`config.mk`:
```
export PLATFORM = ihp-sg13g2
export DESIGN_NAME = uart_sched
export DESIGN_NICKNAME = d
export VERILOG_FILES = /design/src/rtl/uart_sched_pkg.sv /design/src/rtl/uart_sched_rr_arbiter.sv /design/src/rtl/uart_sched.sv
export SDC_FILE = /design/constraint.sdc
export NUM_CORES = 1
export LEC_CHECK = 0
export ABC_AREA = 1
export BUFFER_PORTS_ARGS = -buffer_cell sg13g2_buf_2
export CAP_MARGIN = 20
export CORE_UTILIZATION = 41
export DETAILED_ROUTE_END_ITERATION = 10
export GPL_ROUTABILITY_DRIVEN = 0
export PLACE_DENSITY_LB_ADDON = 0.3
export SYNTH_ARGS = -nofsm -noshare
export SYNTH_HDL_FRONTEND = slang
export SYNTH_SLANG_ARGS = --single-unit
```
`constraint.sdc`:
```
create_clock -name clk -period 1.85 [get_ports clk]
set_input_delay 0.185 -clock clk [delete_from_list [all_inputs] [get_ports clk]]
set_output_delay 0.185 -clock clk [all_outputs]
set_load 0.02 [all_outputs]
```
`src/rtl/uart_sched_pkg.sv`:
```
// uart_sched_pkg: sequencer states, UART register map and status bit positions.
package uart_sched_pkg;
    localparam logic [2:0] BOOT = 3'd0, DIVLO = 3'd1, DIVHI = 3'd2, IDLE = 3'd3;
    localparam logic [2:0] STAT = 3'd4, RXRD = 3'd5, TXACK = 3'd6, TX = 3'd7;
    localparam logic [3:0] UART_A_RX = 4'd0, UART_A_TX = 4'd1, UART_A_STAT = 4'd2;
    localparam logic [3:0] UART_A_DIVLO = 4'd4, UART_A_DIVHI = 4'd5;
    localparam int ST_RXINT = 1, ST_TXINT = 0;
endpackage

```
`src/rtl/uart_sched_rr_arbiter.sv`:
```
// rr_arbiter: cyclic first-valid-after-pointer search, overridden by a message lock.
module rr_arbiter #(
    parameter int NREQ = 4,
    localparam int W = $clog2(NREQ)
) (
    input  logic [NREQ-1:0] req,
    input  logic [W-1:0]    ptr,
    input  logic            lock,
    input  logic [W-1:0]    lock_id,
    output logic [NREQ-1:0] grant,
    output logic [W-1:0]    idx,
    output logic            any
);
    always_comb begin
        idx = '0;
        any = 1'b0;
        // descending scan so the nearest index after ptr is written last
        for (int k = NREQ; k >= 1; k--) begin
            if (req[(int'(ptr) + k) % NREQ]) begin
                idx = W'((int'(ptr) + k) % NREQ);
                any = 1'b1;
            end
        end
        if (lock) begin
            idx = lock_id;
            any = req[lock_id];
        end
        grant = '0;
        grant[idx] = any;
    end
endmodule

```
`src/rtl/uart_sched.sv`:
```
// uart_sched: boots the UART divisor, arbitrates transmit requesters and polls
// the UART status to service receive and transmit-done interrupts.
module uart_sched
    import uart_sched_pkg::*;
#(
    parameter int NREQ  = 4,
    parameter int CLOCK = 20000000,
    parameter int BAUD  = 115200,
    parameter int DIV   = CLOCK / BAUD / 4
) (
    input  logic                    clk,
    input  logic                    reset,
    input  logic [NREQ-1:0]         req_valid,
    input  logic [NREQ-1:0]         req_last,
    input  logic [8*NREQ-1:0]       req_data,
    output logic [NREQ-1:0]         req_ready,
    output logic [$clog2(NREQ)-1:0] grant_id,
    output logic [7:0]              rx_data,
    output logic                    rx_valid,
    output logic                    tx_busy,
    output logic [3:0]              io_addr,
    output logic [7:0]              io_wdata,
    output logic                    io_write,
    output logic                    io_read,
    input  logic [7:0]              io_rdata,
    input  logic                    uart_interrupt
);
    localparam int W = $clog2(NREQ);
    localparam logic [11:0] D = 12'(DIV);

    logic [2:0] state, nxt;
    logic [W-1:0] rr, g, lock_id, arb_idx;
    logic [NREQ-1:0] g_oh, arb_oh;
    logic lock, arb_any;

    rr_arbiter #(.NREQ(NREQ)) u_arb (
        .req(req_valid), .ptr(rr), .lock(lock), .lock_id(lock_id),
        .grant(arb_oh), .idx(arb_idx), .any(arb_any)
    );

    always_comb begin
        nxt = state == BOOT  ? DIVLO :
              state == DIVLO ? DIVHI :
              state == DIVHI ? IDLE  :
              state == IDLE  ? (uart_interrupt ? STAT : (!tx_busy && arb_any) ? TX : IDLE) :
              state == STAT  ? (io_rdata[ST_RXINT] ? RXRD : io_rdata[ST_TXINT] ? TXACK : IDLE) :
              IDLE;
    end

    always_ff @(posedge clk or posedge reset) begin
        if (reset) begin
            state    <= BOOT;
            rr       <= W'(NREQ - 1);
            g        <= '0;
            g_oh     <= '0;
            lock     <= 1'b0;
            lock_id  <= '0;
            grant_id <= '0;
            tx_busy  <= 1'b0;
            rx_data  <= '0;
            rx_valid <= 1'b0;
        end else begin
            state    <= nxt;
            rx_valid <= state == RXRD;
            if (state == RXRD) rx_data <= io_rdata;
            if (state == IDLE) begin
                g    <= arb_idx;
                g_oh <= arb_oh;
            end
            if (state == TXACK) tx_busy <= 1'b0;
            if (state == TX) begin
                tx_busy  <= 1'b1;
                grant_id <= g;
                rr       <= g;
                lock     <= ~req_last[g];
                lock_id  <= g;
            end
        end
    end

    always_comb begin
        io_write  = state == DIVLO || state == DIVHI || state == TXACK || state == TX;
        io_read   = state == STAT || state == RXRD;
        io_addr   = state == DIVLO ? UART_A_DIVLO :
                    state == DIVHI ? UART_A_DIVHI :
                    (state == STAT || state == TXACK) ? UART_A_STAT :
                    state == TX ? UART_A_TX : UART_A_RX;
        io_wdata  = state == DIVLO ? D[7:0] :
                    state == DIVHI ? {4'b0, D[11:8]} :
                    state == TXACK ? 8'h01 :
                    state == TX ? req_data[{g, 3'b000} +: 8] : 8'h00;
        req_ready = state == TX ? g_oh : '0;
    end
endmodule

```
`ihp-sg13g2_excerpts/config.mk`:
```
# Some lines of ihp-sg13g2/config.mk
# The design's config.mk overrides what is set with ?=.
export DONT_USE_CELLS += \
sg13g2_lgcp_1 \
sg13g2_sighold \
sg13g2_slgcp_1 \
sg13g2_dfrbp_2
export MIN_ROUTING_LAYER    ?= Metal2
export MAX_ROUTING_LAYER    ?= Metal5
```
`ihp-sg13g2_excerpts/tech.lef`:
```
# Some lines of ihp-sg13g2/lef/sg13g2_tech.lef
LAYER Metal2
  TYPE ROUTING ;
  DIRECTION VERTICAL ;
  PITCH 0.48 ;
  WIDTH 0.20 ;
END Metal2
LAYER Metal3
  TYPE ROUTING ;
  DIRECTION HORIZONTAL ;
  PITCH 0.42 ;
  WIDTH 0.20 ;
END Metal3
LAYER Metal4
  TYPE ROUTING ;
  DIRECTION VERTICAL ;
  PITCH 0.48 ;
  WIDTH 0.20 ;
END Metal4
LAYER Metal5
  TYPE ROUTING ;
  DIRECTION HORIZONTAL ;
  PITCH 0.42 ;
  WIDTH 0.20 ;
END Metal5
# Some lines of ihp-sg13g2/lef/sg13g2_stdcell.lef
SITE CoreSite
  CLASS CORE ;
  SIZE 0.48 BY 3.78 ;
END CoreSite
```
`ihp-sg13g2_excerpts/setRC.tcl`:
```
# Some lines of ihp-sg13g2/setRC.tcl
# kohm/um and pF/um, for estimates until the routed wires are extracted.
set_layer_rc -layer Metal2 -resistance 2.53519E-03 -capacitance 1.69121E-04
set_layer_rc -layer Metal3 -resistance 1.54329E-03 -capacitance 1.82832E-04
set_layer_rc -layer Metal4 -resistance 6.31424E-04 -capacitance 1.66454E-04
set_layer_rc -layer Metal5 -resistance 6.84051E-04 -capacitance 8.57431E-05
set_wire_rc -signal -resistance 2.07259E-03 -capacitance 1.73072E-04
set_wire_rc -clock -resistance 2.48603E-03 -capacitance 1.44812E-04
```
`ihp-sg13g2_excerpts/cells.lib`:
```
/* Parts of the Liberty data used for synthesis and timing (excerpt, values as in the source).
   Cells: for some kinds of gate, the type with the most instances after synthesis of run 1. Some
   cells of the worst setup path after layout of run 1 are included. Some of that path's arcs have
   their delay table, in full. Other cells, attributes and tables are omitted. */
/* ihp-sg13g2/lib/sg13g2_stdcell_typ_1p20V_25C.lib */
library (sg13g2_stdcell_typ_1p20V_25C) {
  delay_model : table_lookup;
  capacitive_load_unit (1,pf);
  leakage_power_unit : "1pW";
  time_unit : "1ns";
  voltage_unit : "1V";
  input_threshold_pct_fall : 50;
  input_threshold_pct_rise : 50;
  nom_temperature : 25;
  nom_voltage : 1.2;
  output_threshold_pct_fall : 50;
  output_threshold_pct_rise : 50;
  slew_lower_threshold_pct_fall : 20;
  slew_lower_threshold_pct_rise : 20;
  slew_upper_threshold_pct_fall : 80;
  slew_upper_threshold_pct_rise : 80;
  operating_conditions (sg13g2_stdcell_typ_1p20V_25C) {
    process : 1;
    temperature : 25;
    voltage : 1.2;
  }
  lu_table_template (TIMING_DELAY_7x7ds1) {
    variable_1 : input_net_transition;
    variable_2 : total_output_net_capacitance;
  }
  cell (sg13g2_a21oi_1) {
    area : 9.072;
    cell_leakage_power : 114.477;
    pin (Y) {
      direction : "output";
      function : "!((A1*A2)+B1)";
    }
    pin (A1) {
      direction : "input";
      capacitance : 0.00301392;
    }
    pin (A2) {
      direction : "input";
      capacitance : 0.00304949;
    }
    pin (B1) {
      direction : "input";
      capacitance : 0.00287829;
    }
  }
  cell (sg13g2_buf_1) {
    area : 7.2576;
    pin (X) {
      direction : "output";
      function : "A";
      timing () {
        related_pin : "A";
        timing_sense : positive_unate;
        timing_type : combinational;
        cell_fall (TIMING_DELAY_7x7ds1) {
          index_1 ("0.0186, 0.0966, 0.174, 0.3294, 0.6408, 1.263, 2.5074");
          index_2 ("0.001, 0.0234, 0.039, 0.0648, 0.108, 0.18, 0.3");
          values ( \
            "0.0526983, 0.107891, 0.142774, 0.200168, 0.296146, 0.455843, 0.722237", \
            "0.0854813, 0.142136, 0.177085, 0.234525, 0.330515, 0.491617, 0.756459", \
            "0.105421, 0.163464, 0.198522, 0.256115, 0.352066, 0.511884, 0.778005", \
            "0.132725, 0.194589, 0.229552, 0.287209, 0.383192, 0.54323, 0.809102", \
            "0.16867, 0.237272, 0.27227, 0.32979, 0.425438, 0.585066, 0.851331", \
            "0.212305, 0.292907, 0.329177, 0.387075, 0.482603, 0.641712, 0.908017", \
            "0.262584, 0.362418, 0.402889, 0.463657, 0.559591, 0.719389, 0.985341" \
          );
        }
      }
    }
    pin (A) {
      direction : "input";
      capacitance : 0.00226339;
    }
  }
  cell (sg13g2_dfrbpq_1) {
    area : 48.9888;
    cell_leakage_power : 510.516;
    pin (Q) {
      direction : "output";
      function : "IQ";
    }
    pin (CLK) {
      direction : "input";
      capacitance : 0.00276968;
    }
    pin (D) {
      direction : "input";
      capacitance : 0.00141962;
    }
    pin (RESET_B) {
      direction : "input";
      capacitance : 0.00508666;
    }
    ff (IQ,IQN) {
      clear : "RESET_B'";
      clocked_on : "CLK";
      next_state : "D";
    }
  }
  cell (sg13g2_inv_1) {
    area : 5.4432;
    cell_leakage_power : 63.0032;
    pin (Y) {
      direction : "output";
      function : "!(A)";
    }
    pin (A) {
      direction : "input";
      capacitance : 0.00286745;
    }
  }
  cell (sg13g2_nand2_1) {
    area : 7.2576;
    cell_leakage_power : 81.2456;
    pin (Y) {
      direction : "output";
      function : "!(A*B)";
      timing () {
        related_pin : "A";
        timing_sense : negative_unate;
        timing_type : combinational;
        cell_fall (TIMING_DELAY_7x7ds1) {
          index_1 ("0.0186, 0.0966, 0.174, 0.3294, 0.6408, 1.263, 2.5074");
          index_2 ("0.001, 0.0234, 0.039, 0.0648, 0.108, 0.18, 0.3");
          values ( \
            "0.0301493, 0.124142, 0.187883, 0.29313, 0.469409, 0.762919, 1.25192", \
            "0.0529312, 0.165599, 0.230177, 0.335584, 0.511926, 0.805905, 1.2946", \
            "0.0657727, 0.201198, 0.27019, 0.377409, 0.55381, 0.84744, 1.33675", \
            "0.083334, 0.257155, 0.338092, 0.455491, 0.636576, 0.930417, 1.41947", \
            "0.108238, 0.339725, 0.442995, 0.58445, 0.789091, 1.09727, 1.58804", \
            "0.142924, 0.458353, 0.594399, 0.778627, 1.03151, 1.38982, 1.91688", \
            "0.191579, 0.617376, 0.80621, 1.05328, 1.38733, 1.84044, 2.47157" \
          );
        }
      }
    }
    pin (A) {
      direction : "input";
      capacitance : 0.00288593;
    }
    pin (B) {
      direction : "input";
      capacitance : 0.00297812;
    }
  }
}
```
Cells and area after synthesis of run 1, for the excerpt's cell types
{ "synth_cell_usage": {"columns": ["cell", "count", "total_area_um2"], "rows": [
  ["nand2_1", 48, 348.4],
  ["a21oi_1", 27, 244.9],
  ["dfrbpq_1", 24, 1175.7],
  ["inv_1", 22, 119.8],
  ["buf_1", 7, 50.8],
  ["types not in the excerpt (18)", 100, 995.9],
  ["all cells", 228, 2935.5]
]} }

Cell delays on the worst setup path of the routed design of run 1
Loads are pin plus wire capacitance. Wire resistance can move a delay away from a plain table lookup.
{ "layout_launch": {"path_kind": "flip-flop to output port", "launch_clock_arrival_ns": 0.1833} }
{ "layout_arcs": {"columns": ["cell", "pins", "edges", "wire_delay_in_ns", "input_transition_ns", "fanout", "load_pF", "arc_delay_ns"], "rows": [
  ["dfrbpq_1", "CLK to Q", "rise to rise", 0.0000, 0.0405, 8, 0.0315, 0.2546],
  ["nand2_1", "A to Y", "rise to fall", 0.0003, 0.1331, 3, 0.0122, 0.1206],
  ["nor2_1", "B to Y", "fall to rise", 0.0001, 0.0966, 1, 0.0045, 0.0808],
  ["inv_1", "A to Y", "rise to fall", 0.0000, 0.0677, 7, 0.0304, 0.1171],
  ["buf_1", "A to X", "fall to fall", 0.0001, 0.1026, 7, 0.0272, 0.1523],
  ["nor2_2", "B to Y", "fall to rise", 0.0002, 0.0907, 6, 0.0326, 0.1580],
  ["inv_2", "A to Y", "rise to fall", 0.0003, 0.1517, 6, 0.0310, 0.1063],
  ["nor2_1", "B to Y", "fall to rise", 0.0001, 0.0830, 1, 0.0034, 0.0696],
  ["a21oi_1", "B1 to Y", "rise to fall", 0.0000, 0.0577, 1, 0.0032, 0.0396],
  ["nand3_1", "A to Y", "fall to rise", 0.0000, 0.0585, 1, 0.0038, 0.0469],
  ["buf_2", "A to X", "rise to rise", 0.0000, 0.0488, 1, 0.0223, 0.1031]
]} }
{ "layout_path_end": {"arrival_time_ns": 1.4334, "required_time_ns": 1.6650, "slack_ns": 0.2316} }

==> flow_summary.rst, run 1 <==
.. list-table::
   :header-rows: 1

   * - Metric
     - Value
   * - Run status
     - completed
   * - Portion of the post-synthesis area used by sequential elements
     - between 40 and 50%
   * - WL per Instance
     - 21.1 um
   * - GRT Residual Overflow
     - 0
   * - Yosys warnings
     - 1
   * - Mapped Cells
     - between 200 and 250
   * - Starting DRT DRC Count
     - slightly below 80
   * - Hold Path End
     - rx_data[5]
   * - Worst setup path category
     - reg -> out
   * - Worst reg2reg startpoint
     - rr[0]
   * - Top cells by area, synth
     - dfrbpq_1 (40%), nand2_1 (12%), a21oi_1 (8.3%), nor2b_1 (6.2%), mux2_1 (4.9%)
   * - CTS sink cnt
     - 24
   * - Area of the core
     - 6990 um2
   * - Buffers & Inverters on Critical Path
     - 4
   * - Area share of the leading cell type in the synthesized netlist
     - approximately two fifths
   * - WL Metal3
     - 2460 um
   * - Effective utilization at floorplan
     - roughly 42%
   * - Number of cells upsized or downsized after cts
     - 0
   * - Final layout net count
     - around 370
   * - Aggregate global-route resource usage
     - ~6.5%
   * - CTS root buffer
     - buf_4
   * - Slack of the worst reg-to-reg path
     - between 400 and 500 ps
   * - Slew Viols, Final
     - 0
   * - Number of cells on the worst hold path
     - 2
   * - Longest individual stage delay on the worst path
     - ~250 ps
   * - Metal2 Track Usage GR
     - between 10% and 20%
   * - Worst hold margin
     - approximately 190 ps
   * - Total number of H-tree levels
     - 2
   * - Required time of the critical path
     - ~1700 ps
   * - Family with the most delay on the worst path
     - simple AND/OR/NAND/NOR gates
   * - Share of the clock period used by the worst path
     - between 80% and 90%
   * - Classification of the worst-slack hold path
     - in -> reg
   * - Number of violations of the max-capacitance limit
     - 0
   * - Post-CTS clock slew at the launch and capture registers of the worst setup and hold paths
     - approximately 40 ps
   * - Worst slew pin tran
     - roughly 270 ps
   * - Mean area per synthesized cell
     - approximately 13 um2
   * - Post-Route Setup TNS
     - 0 ps
   * - Distinct cells, synth
     - 23
   * - HPWL after detailed placement
     - between 5000 and 6000 um
   * - Most used cell along the critical path
     - nor2_1
   * - Highest Clock Rate
     - a little over 0.6 GHz
   * - Area of the mapped netlist
     - slightly below 3000 um2
   * - Die Outline Area
     - about 14000 um2
   * - Ports
     - slightly above 80
   * - Die width
     - between 100 and 150 um
   * - CP Launch Type
     - flop
   * - Pwr Density
     - between 600 and 700 nW/um2
   * - Launch point of the worst hold path
     - io_rdata[5]
   * - Share of cells above drive strength 1
     - about 29%
   * - Crit path arrival time
     - between 1000 and 1500 ps
   * - Setup repair after global routing missed its margin
     - false
   * - Pin count of the biggest net entering global routing
     - 9
   * - Number of synthesized register bits
     - 24
   * - Worst flop-to-flop path endpoint
     - g_oh[2]
   * - Global routing usage on Metal4
     - 0%
   * - Max-fanout violation count
     - 0
   * - Metal3 Track Usage GR
     - 8.99%
   * - Total routed wirelength
     - roughly 6700 um
   * - Final Core Density
     - between 50% and 60%
   * - Number of well taps
     - 0
   * - GRT busiest layer
     - Metal2
   * - Vias after detailed routing
     - roughly 1.6k
   * - Detailed-route vias per instance
     - approximately 5.2
   * - Cell taking the most area after synthesis
     - dfrbpq_1
   * - Number of global-route vias before repair
     - 1703
   * - Number of antenna cells inserted
     - 0
   * - Dominant cell by count in the synthesized netlist
     - nand2_1
   * - Master of the slowest instance on the critical path
     - dfrbpq_1
   * - Hold-fix buffers at CTS
     - 0
   * - Worst slew margin
     - between 80% and 90%
   * - Floorplan die height
     - 120 um
   * - Detailed-routing iteration count for the pre-antenna-repair pass
     - 4
   * - Critical-path cell list
     - nand2_1 -> nor2_1 -> inv_1 -> buf_1 -> nor2_2 -> inv_2 -> nor2_1 -> a21oi_1 -> nand3_1 -> buf_2
   * - Clock latency on the worst-skew pair
     - ~190 ps
   * - Setup Skew
     - between 3 and 4 ps
   * - Nets in the synthesized netlist
     - 279
   * - Min Clock Period, post-route
     - 1620 ps
   * - Port bufs
     - a little under 80
   * - Area growth from synthesis to final layout
     - 27.3%
   * - Detailed-route DRC error count
     - 0
   * - Metal2 Wirelength
     - 4110 um
   * - Post-CTS Repair Setup Buffers
     - 0
   * - Final count of hold timing violations
     - 0
   * - Leakage power summed over all cells
     - around 220 nW
   * - Sort of element at the end of the critical path
     - output port
   * - Worst supply voltage drop on vdd
     - ~0.0047 V
   * - Most instantiated flip-flop cell in the synthesis netlist
     - dfrbpq_1
   * - CTS tree
     - built
   * - Routed Metal4 length
     - between 100 and 150 um
   * - First-pass GRT wire length
     - between 10000 and 15000 um
   * - Cell depth of the worst flop-to-flop path
     - 12
   * - # rows
     - 22
   * - Antenna violations before repair
     - 0
   * - Commonest cells post-synth
     - nand2_1 (48), a21oi_1 (27), dfrbpq_1 (24)
   * - Antenna violation net count after detailed routing
     - 0
   * - Final setup violation count
     - 0
   * - Maximum clock path buffer count
     - 2
   * - Critical path fanouts, max
     - 8
   * - Cts bufs inserted
     - 5
-- placed cells by master (no fill, tap or decap), types with 4 or more instances in the layout --
master,instances
dfrbpq_1,24
nor2_1,14
nand2b_1,12
inv_1,22
mux2_1,8
nand2_1,48
buf_1,13
o21ai_1,7
nand3_1,14
buf_2,79
buf_4,5
nor2b_1,20
a22oi_1,5
a21oi_1,27
inv_2,4
-- stage by stage --
| stage | total power [W] | area, um2 | setup WS (ps) | std cells |
|---|---|---|---|---|
| 2_1_floorplan | 0.00195 | 2940 | 833 | 228 |
| 3_5_place_dp | 0.00235 | 3660 | 432 | 311 |
| 4_1_cts | 0.00255 | 3740 | 230 | 316 |
| 6_report | 0.00252 | 3740 | 232 | 316 |
| 3_3_place_gp | 0.00232 | 3660 | 505 | 311 |
| 5_1_grt | 0.00272 | 3740 | 10.4 | 316 |
-- per-layer routing --
layer | up-vias | share of wire (%)
Metal3 | 31 | 37
Metal4 | 0 | 1.6
Metal5 | - | 0
Metal2 | 670 | 62
Metal1 | 928 | -
-- how the worst max path moves through the flow --
stage                        start     endpoint  slack, ps  cells after the start
after CTS                 state[1]  io_wdata[0]        230                     10
after detailed placement  state[1]  io_wdata[0]        430                     10
final                     state[1]  io_wdata[0]        230                     10
after global placement    state[1]  io_wdata[4]        510                      8
after floorplan              rr[0]      g_oh[0]        830                     10
after global routing      state[1]  io_wdata[0]         10                     10
-- layout make-up --
type / count / area, um2
tie cells: 1 / 7.26
flip-flops and latches: 24 / 1180
clock buffers: 5 / 72.6
fillers: 433 / 3250
repair buffers: 92 / 811
inverters: 26 / 149
multi-input cells: 168 / 1520
-- where the power goes --
part / switching [W] / internal (W) / total, W
sequential: 0.000107 / 0.00101 / 0.00112
combinational: 0.000706 / 0.000493 / 0.00120
clock: 0.000100 / 0.0000995 / 0.000200
total: 0.000913 / 0.00161 / 0.00252
-- flip-flops by register name, indices dropped and copies added, names as in the netlist --
name	cells
g	2
state	3
rr	2
lock	1
tx_busy	1
rx_valid	1
g_oh	4
lock_id	2
rx_data	8
-- kinds of logic (layout without fill, tap and decap cells) --
group	Yosys count	in the layout	synth area share [%]
other	1	1	0.247
buffers and inverters	35	123	7.91
xor gates and xnor gates	2	2	0.989
and+or+nand+nor	118	118	33.1
muxes	8	8	4.94
AOI/OAI and AO/OA	40	40	12.8
DFF	24	24	40.1
Power figures use the tool's default switching activity.
==> inputs of run 2 (changes only) <==
--- a/config.mk
+++ b/config.mk
@@ -8,7 +8,7 @@
 export ABC_AREA = 1
 export BUFFER_PORTS_ARGS = -buffer_cell sg13g2_buf_2
 export CAP_MARGIN = 20
-export CORE_UTILIZATION = 41
+export CORE_UTILIZATION = 44
 export DETAILED_ROUTE_END_ITERATION = 10
 export GPL_ROUTABILITY_DRIVEN = 0
 export PLACE_DENSITY_LB_ADDON = 0.3
==> constraint.sdc (replaced) <==
create_clock -name clk -period 1.3 [get_ports clk]
set_input_delay 0.13 -clock clk [delete_from_list [all_inputs] [get_ports clk]]
set_output_delay 0.13 -clock clk [all_outputs]
set_load 0.02 [all_outputs]
==> run 2 against run 1 <==
Against the previous run:
- die area is 4.9% lower
- clock-buffer cell count stayed put
- final area up 4.4%
- critical path depth shrank 2
- via count up 4.7%
- combinational power is 55% higher
- hold slack worse by 51 ps
- cell count up 4.7%
- global-route usage is 0.62 points higher
- sequential share of layout area fell by 1.2 points
- critical endpoint is now io_wdata[5]
- largest power group unchanged
==> flow_summary.rst, run 2 (same netlist as run 1, synthesis figures left out) <==
.. list-table::
   :header-rows: 1

   * - Metric
     - Value
   * - Run status
     - completed
   * - Count of cell instances traversed by the critical path
     - 8 (-2)
   * - Number of antenna cells inserted
     - 0 (unchanged)
   * - Effective utilization at floorplan
     - 45.6% (+3.6 points)
   * - Ports
     - 81 (unchanged)
   * - Detailed-routing iteration count for the pre-antenna-repair pass
     - 4 (unchanged)
   * - Hold-fix buffers at CTS
     - 0 (unchanged)
   * - FF/Latch Area
     - 1180 um2 (+0.46%)
   * - Master of the slowest instance on the critical path
     - dfrbpq_2
   * - Number of global-route vias before repair
     - 1797 (+5.5%)
   * - Crit path arrival time
     - 1060 ps (-370 ps)
   * - # rows
     - 21 (-4.5%)
   * - GRT Residual Overflow
     - 0 (unchanged)
   * - Aggregate global-route resource usage
     - 7.08% (+0.62 points)
   * - Most frequent cells in the layout
     - buf_2 (81), nand2_1 (47), a21oi_1 (27)
   * - Total number of H-tree levels
     - 2 (unchanged)
   * - CTS tree
     - built
   * - Detailed-route vias per instance
     - 5.15 (about the same)
   * - CTS root buffer
     - buf_4
   * - Min Clock Period, post-route
     - 1190 ps
   * - Final count of hold timing violations
     - 0 (unchanged)
   * - Family with the most delay on the worst path
     - simple AND/OR/NAND/NOR gates
   * - Worst slew margin
     - 90.5% (+1.2 points)
   * - Vias after detailed routing
     - 1705 (+4.7%)
   * - First-pass GRT wire length
     - 11000 um (+6.2%)
   * - Final setup violation count
     - 0 (unchanged)
   * - Post-CTS clock slew at the launch and capture registers of the worst setup and hold paths
     - 40 ps (about the same)
   * - Longest individual stage delay on the worst path
     - 220 ps (-30 ps)
   * - Highest Clock Rate
     - 0.838 GHz
   * - Sum of internal, switching and leakage power
     - 0.00375 W (+49%)
   * - Layout Cell Area excl Fill
     - 3900 um2 (+4.4%)
   * - Cell depth of the worst flop-to-flop path
     - 11 (-1)
   * - Total routed wirelength
     - 6830 um (+2.2%)
   * - Top register by number of flip-flops
     - rx_data
   * - Slew Viols, Final
     - 0 (unchanged)
   * - Most common cell after layout, fill and taps aside
     - buf_2
   * - Detailed-route DRC error count
     - 0 (unchanged)
   * - Clock latency on the worst-skew pair
     - 190 ps (about the same)
   * - Critical path destination
     - io_wdata[5]
   * - Setup Skew
     - 4.19 ps (+0.839 ps)
   * - Worst flop-to-flop path endpoint
     - g_oh[2]
   * - Routed Metal4 length
     - 133 um (+23%)
   * - Startpoint of the worst setup timing path
     - state[2]
   * - Floorplan die height
     - 117 um (-2.5%)
   * - Flip-flop count of the largest register, all copies and words added
     - 8 (unchanged)
   * - Antenna violation net count after detailed routing
     - 0 (unchanged)
   * - Area occupied by multi-input gates
     - 1530 um2 (+0.48%)
   * - Antenna violations before repair
     - 0 (unchanged)
   * - Die Outline Area
     - 13600 um2 (-4.9%)
   * - Worst setup path category
     - reg -> out
   * - Share of the clock period used by the worst path
     - about nine tenths
   * - Maximum clock path buffer count
     - 2 (unchanged)
   * - Worst slew pin tran
     - 238 ps (-29.9 ps)
   * - Filler cells
     - 395 (-8.8%)
   * - Worst supply voltage drop on vdd
     - 0.00598 V (+28%)
   * - Classification of the worst-slack hold path
     - in -> reg
   * - HPWL after detailed placement
     - 5780 um (+0.21%)
   * - CTS sink cnt
     - 24 (unchanged)
   * - Final layout net count
     - 384 (+4.1%)
   * - Placement Setup Slack
     - 116 ps (-316 ps)
   * - Slack of the worst reg-to-reg path
     - 160 ps (-330 ps)
   * - Area growth from synthesis to final layout
     - 32.8%
   * - Critical-path cell list
     - nand2_2 -> nor2_1 -> inv_1 -> nor2_2 -> buf_1 -> nand2b_1 -> nand3_1 -> buf_2
   * - WL per Instance
     - 20.6 um (-2.4%)
   * - Die width
     - 117 um (-2.5%)
   * - Area of the core
     - 6440 um2 (-7.8%)
   * - Final Core Density
     - 60.6% (+7.1 points)
   * - Required time of the critical path
     - 1170 ps (-490 ps)
   * - Number of well taps
     - 0 (unchanged)
   * - Leakage power summed over all cells
     - 176 nW (-20%)
   * - Cell Area, Placed
     - 3770 um2 (+2.8%)
   * - CP Launch Type
     - flop
   * - Share of cells above drive strength 1
     - 31.1% (+2.0 points)
   * - Worst reg2reg startpoint
     - rr[0]
   * - Post-Route Setup TNS
     - 0 ps (unchanged)
   * - Starting DRT DRC Count
     - 108 (+40%)
   * - Sort of element at the end of the critical path
     - output port
   * - WL Metal3
     - 2870 um (+17%)
   * - Critical path fanouts, max
     - 6 (-2)
   * - Cts bufs inserted
     - 5 (unchanged)
   * - Port bufs
     - 79 (unchanged)
   * - Number of violations of the max-capacitance limit
     - 0 (unchanged)
   * - Pwr Density
     - 962 nW/um2 (+43%)
   * - Pin count of the biggest net entering global routing
     - 9 (unchanged)
   * - Buffers & Inverters on Critical Path
     - 3 (-1)
   * - Post-route worst setup slack
     - 107 ps (-125 ps)
   * - Max-fanout violation count
     - 0 (unchanged)
   * - Metal2 Wirelength
     - 3820 um (-7.1%)
   * - Top flop regs
     - rx_data: 8 flops, g_oh: 4 flops, state: 3 flops
-- run 2: changes by cell type in the layout (fill, tap and decap cells not counted) --
cell,delta
buf_2,+2
nand2_1,-1
buf_8,+1
buf_1,+9
buf_4,+3
dfrbpq_2,+3
dfrbpq_1,-3
nand2_2,+1
nor2_1,-1
nor2_2,+1
-- run 2: final cells by class --
class                      count  area share, %
clock buffer                   5           1.86
inverter                      26           3.82
multi-input combinational    168           39.2
sequential                    24           30.3
tie                            1          0.186
timing repair buffer         107           24.7
-- run 2: timing repair --
action,in CTS,in global routing
endpoints found under the setup margin,7,11
resized for setup,4,6
pin swaps,0,2
endpoints found under the hold margin,0,0
setup buffers,1,3
-- run 2: worst min-delay path by stage --
stage / start / endpoint / slack (ps) / cells past startpoint
6_report: io_rdata[7] / rx_data[7] / 140 / 2
4_1_cts: io_rdata[7] / rx_data[7] / 130 / 2
3_3_place_gp: g_oh[3] / g_oh[3] / 280 / 2
2_1_floorplan: io_rdata[1] / state[0] / 250 / 2
3_5_place_dp: g_oh[2] / g_oh[2] / 290 / 2
5_1_grt: io_rdata[4] / rx_data[4] / 130 / 2
-- run 2: layer usage --
layer	up-vias	GRT usage (%)	share of wire (%)
Metal1	961	-	-
Metal2	728	19.0	56
Metal3	16	10.5	42
Metal4	0	0	1.9
Metal5	-	0	0
-- run 2: stage by stage --
| stage | hold slack, ps | cells |
|---|---|---|
| floorplan | 254 | 228 |
| global placement | 283 | 321 |
| detailed placement | 288 | 322 |
| CTS | 129 | 328 |
| global route | 126 | 331 |
| finish | 138 | 331 |
-- run 2: worst reg2reg max path, delay by kind of cell (launching register included) --
family	cells	stage delay [ps]
AND/OR/NAND/NOR	9	590
XOR/XNOR	1	100
buffers and inverters	1	130
flip-flops	1	220
-- run 2: where the power goes --
group / internal [W] / switching (W)
combinational: 0.000810 / 0.00105
sequential: 0.00145 / 0.000149
clock: 0.000142 / 0.000146
total: 0.00240 / 0.00135
==> inputs of run 3 (changes only) <==
--- a/config.mk
+++ b/config.mk
@@ -9,9 +9,11 @@
 export BUFFER_PORTS_ARGS = -buffer_cell sg13g2_buf_2
 export CAP_MARGIN = 20
 export CORE_UTILIZATION = 44
+export CTS_CLUSTER_DIAMETER = 40
 export DETAILED_ROUTE_END_ITERATION = 10
 export GPL_ROUTABILITY_DRIVEN = 0
 export PLACE_DENSITY_LB_ADDON = 0.3
+export REMOVE_ABC_BUFFERS = 1
 export SYNTH_ARGS = -nofsm -noshare
 export SYNTH_HDL_FRONTEND = slang
 export SYNTH_SLANG_ARGS = --single-unit
==> run 3 against run 2 <==
Against the previous run:
- non-clock buffer count fell by 6
- final area shrank 2.0%
- critical path depth did not move
- highest routed layer unchanged
==> flow_summary.rst, run 3 (same netlist as run 1, synthesis figures left out) <==
.. list-table::
   :header-rows: 1

   * - Metric
     - Value
   * - Run status
     - completed
   * - Aggregate global-route resource usage
     - 6.79% (-0.29 points)
   * - Hold Path End
     - rx_data[2]
   * - First-pass GRT wire length
     - 10500 um (-4.8%)
   * - Hold-fix buffers at CTS
     - 0 (unchanged)
   * - Worst setup path category
     - reg -> out
   * - Critical path fanouts, max
     - 8 (+2)
   * - Leakage power summed over all cells
     - 178 nW (+1.0%)
   * - Worst reg2reg startpoint
     - rr[0]
   * - Most common cell after layout, fill and taps aside
     - buf_2
   * - Detailed-routing iteration count for the pre-antenna-repair pass
     - 4 (unchanged)
   * - Worst flop-to-flop path endpoint
     - g_oh[0]
   * - CP Launch Type
     - flop
   * - Post-route worst setup slack
     - 128 ps (+21.0 ps)
   * - Cell depth of the worst flop-to-flop path
     - 10 (-1)
   * - Crit path arrival time
     - 1040 ps (-20 ps)
   * - Flip-flop count of the largest register, all copies and words added
     - 8 (unchanged)
   * - Final count of hold timing violations
     - 0 (unchanged)
   * - Number of well taps
     - 0 (unchanged)
   * - Sum of internal, switching and leakage power
     - 0.00364 W (-2.8%)
   * - Min Clock Period, post-route
     - 1170 ps (-21.0 ps)
   * - Vias after detailed routing
     - 1663 (-2.5%)
   * - Starting DRT DRC Count
     - 72 (-33%)
   * - Pwr Density
     - 953 nW/um2 (-0.88%)
   * - Top register by number of flip-flops
     - rx_data
   * - Worst slew pin tran
     - 222 ps (-16.3 ps)
   * - Classification of the worst-slack hold path
     - in -> reg
   * - Post-CTS clock slew at the launch and capture registers of the worst setup and hold paths
     - 40 ps (about the same)
   * - WL per Instance
     - 20.0 um (-2.8%)
   * - Number of violations of the max-capacitance limit
     - 0 (unchanged)
   * - Die width
     - 117 um (unchanged)
   * - Worst supply voltage drop on vdd
     - 0.0127 V (+110%)
   * - Maximum clock path buffer count
     - 2 (unchanged)
   * - Die Outline Area
     - 13600 um2 (unchanged)
   * - GRT Residual Overflow
     - 0 (unchanged)
   * - Area growth from synthesis to final layout
     - 30.2%
   * - Antenna violation net count after detailed routing
     - 0 (unchanged)
   * - Max-fanout violation count
     - 0 (unchanged)
   * - Total routed wirelength
     - 6520 um (-4.5%)
   * - Setup Skew
     - 5.42 ps (+1.23 ps)
   * - Final Core Density
     - 59.4% (-1.2 points)
   * - Cts bufs inserted
     - 5 (unchanged)
   * - Launch point of the worst hold path
     - io_rdata[2]
   * - Share of the clock period used by the worst path
     - 90.2% (-1.6 points)
   * - Number of global-route vias before repair
     - 1730 (-3.7%)
   * - Sort of element at the end of the critical path
     - output port
   * - Detailed-route vias per instance
     - 5.12 (-0.66%)
   * - HPWL after detailed placement
     - 5470 um (-5.4%)
   * - Port bufs
     - 79 (unchanged)
   * - # rows
     - 21 (unchanged)
   * - Most frequent cells in the layout
     - buf_2 (83), nand2_1 (47), a21oi_1 (27)
   * - Share of cells above drive strength 1
     - 31.4% (+0.27 points)
   * - Final layout net count
     - 378 (-1.6%)
   * - Clock latency on the worst-skew pair
     - 190 ps (about the same)
   * - Worst slew margin
     - 91.1% (+0.65 points)
   * - Antenna violations before repair
     - 0 (unchanged)
   * - Required time of the critical path
     - 1170 ps (about the same)
   * - Ports
     - 81 (unchanged)
   * - Number of antenna cells inserted
     - 0 (unchanged)
   * - Effective utilization at floorplan
     - 45.6% (unchanged)
   * - CTS tree
     - built
   * - CTS root buffer
     - buf_4
   * - Top flop regs
     - rx_data: 8 flops, g_oh: 4 flops, state: 3 flops
   * - Final setup violation count
     - 0 (unchanged)
   * - Total number of H-tree levels
     - 2 (unchanged)
   * - Placement Setup Slack
     - 67.1 ps (-48.8 ps)
   * - Area of the core
     - 6440 um2 (unchanged)
   * - Pin count of the biggest net entering global routing
     - 9 (unchanged)
   * - Slew Viols, Final
     - 0 (unchanged)
   * - Setup repair after global routing missed its margin
     - false
   * - Post-Route Setup TNS
     - 0 ps (unchanged)
   * - Detailed-route DRC error count
     - 0 (unchanged)
   * - CTS sink cnt
     - 24 (unchanged)
   * - Slack of the worst reg-to-reg path
     - 160 ps (about the same)
   * - Highest Clock Rate
     - 0.853 GHz (+1.8%)
   * - Number of cells on the worst hold path
     - 2 (unchanged)
   * - Floorplan die height
     - 117 um (unchanged)
[run 3: repair_timing]
| item | 4_1_cts | 5_1_grt |
|---|---|---|
| pin swaps | 0 | 3 |
| resized for setup | 5 | 4 |
| setup buffers | 1 | 4 |
| endpoints found under the setup margin | 8 | 14 |
[run 3: layout make-up]
cell class	instances	area, um2
fill	401	2620
clock buffer	5	72.6
multi-input combinational	168	1530
sequential	24	1180
inverter	26	151
tie	1	7.26
timing repair buffer	101	884
[run 3: metal layers]
layer | vias to the layer above | wire length, um | track usage [%]
Metal4 | 0 | 65 | 0
Metal5 | - | 0 | 0
Metal1 | 946 | - | -
Metal2 | 702 | 3500 | 17.0
Metal3 | 15 | 2950 | 10.9
[run 3: worst max-delay path by stage]
stage / from / to / slack (ps) / cells past startpoint
after floorplan: state[1] / lock / 130 / 8
after global placement: rr[0] / g_oh[0] / 100 / 10
after detailed placement: state[1] / io_wdata[4] / 70 / 8
after CTS: state[1] / io_wdata[5] / 20 / 8
after global routing: state[1] / io_wdata[6] / 6 / 8
final: state[1] / io_wdata[7] / 130 / 8
[run 3: per-stage QoR]
| stage | instances | cell area (um2) | hold slack, ps |
|---|---|---|---|
| after detailed placement | 315 | 3690 | 282 |
| final | 325 | 3820 | 136 |
| after global routing | 325 | 3820 | 121 |
| after floorplan | 219 | 2850 | 254 |
| after global placement | 315 | 3690 | 281 |
| after CTS | 321 | 3780 | 126 |
[run 3: critical path: stages, from the launching register on]
cell      delay [ps]
dfrbpq_2         230
nand2_2           70
nor2_1            80
inv_2             60
nor2_2            70
buf_2            120
nand2b_1          70
o21ai_1           50
buf_2            120
[run 3: report_power, final]
part           internal, W  total [W]  switching [W]
Combinational     0.000747    0.00174       0.000995
Sequential         0.00145    0.00162       0.000166
Clock             0.000142   0.000285       0.000143
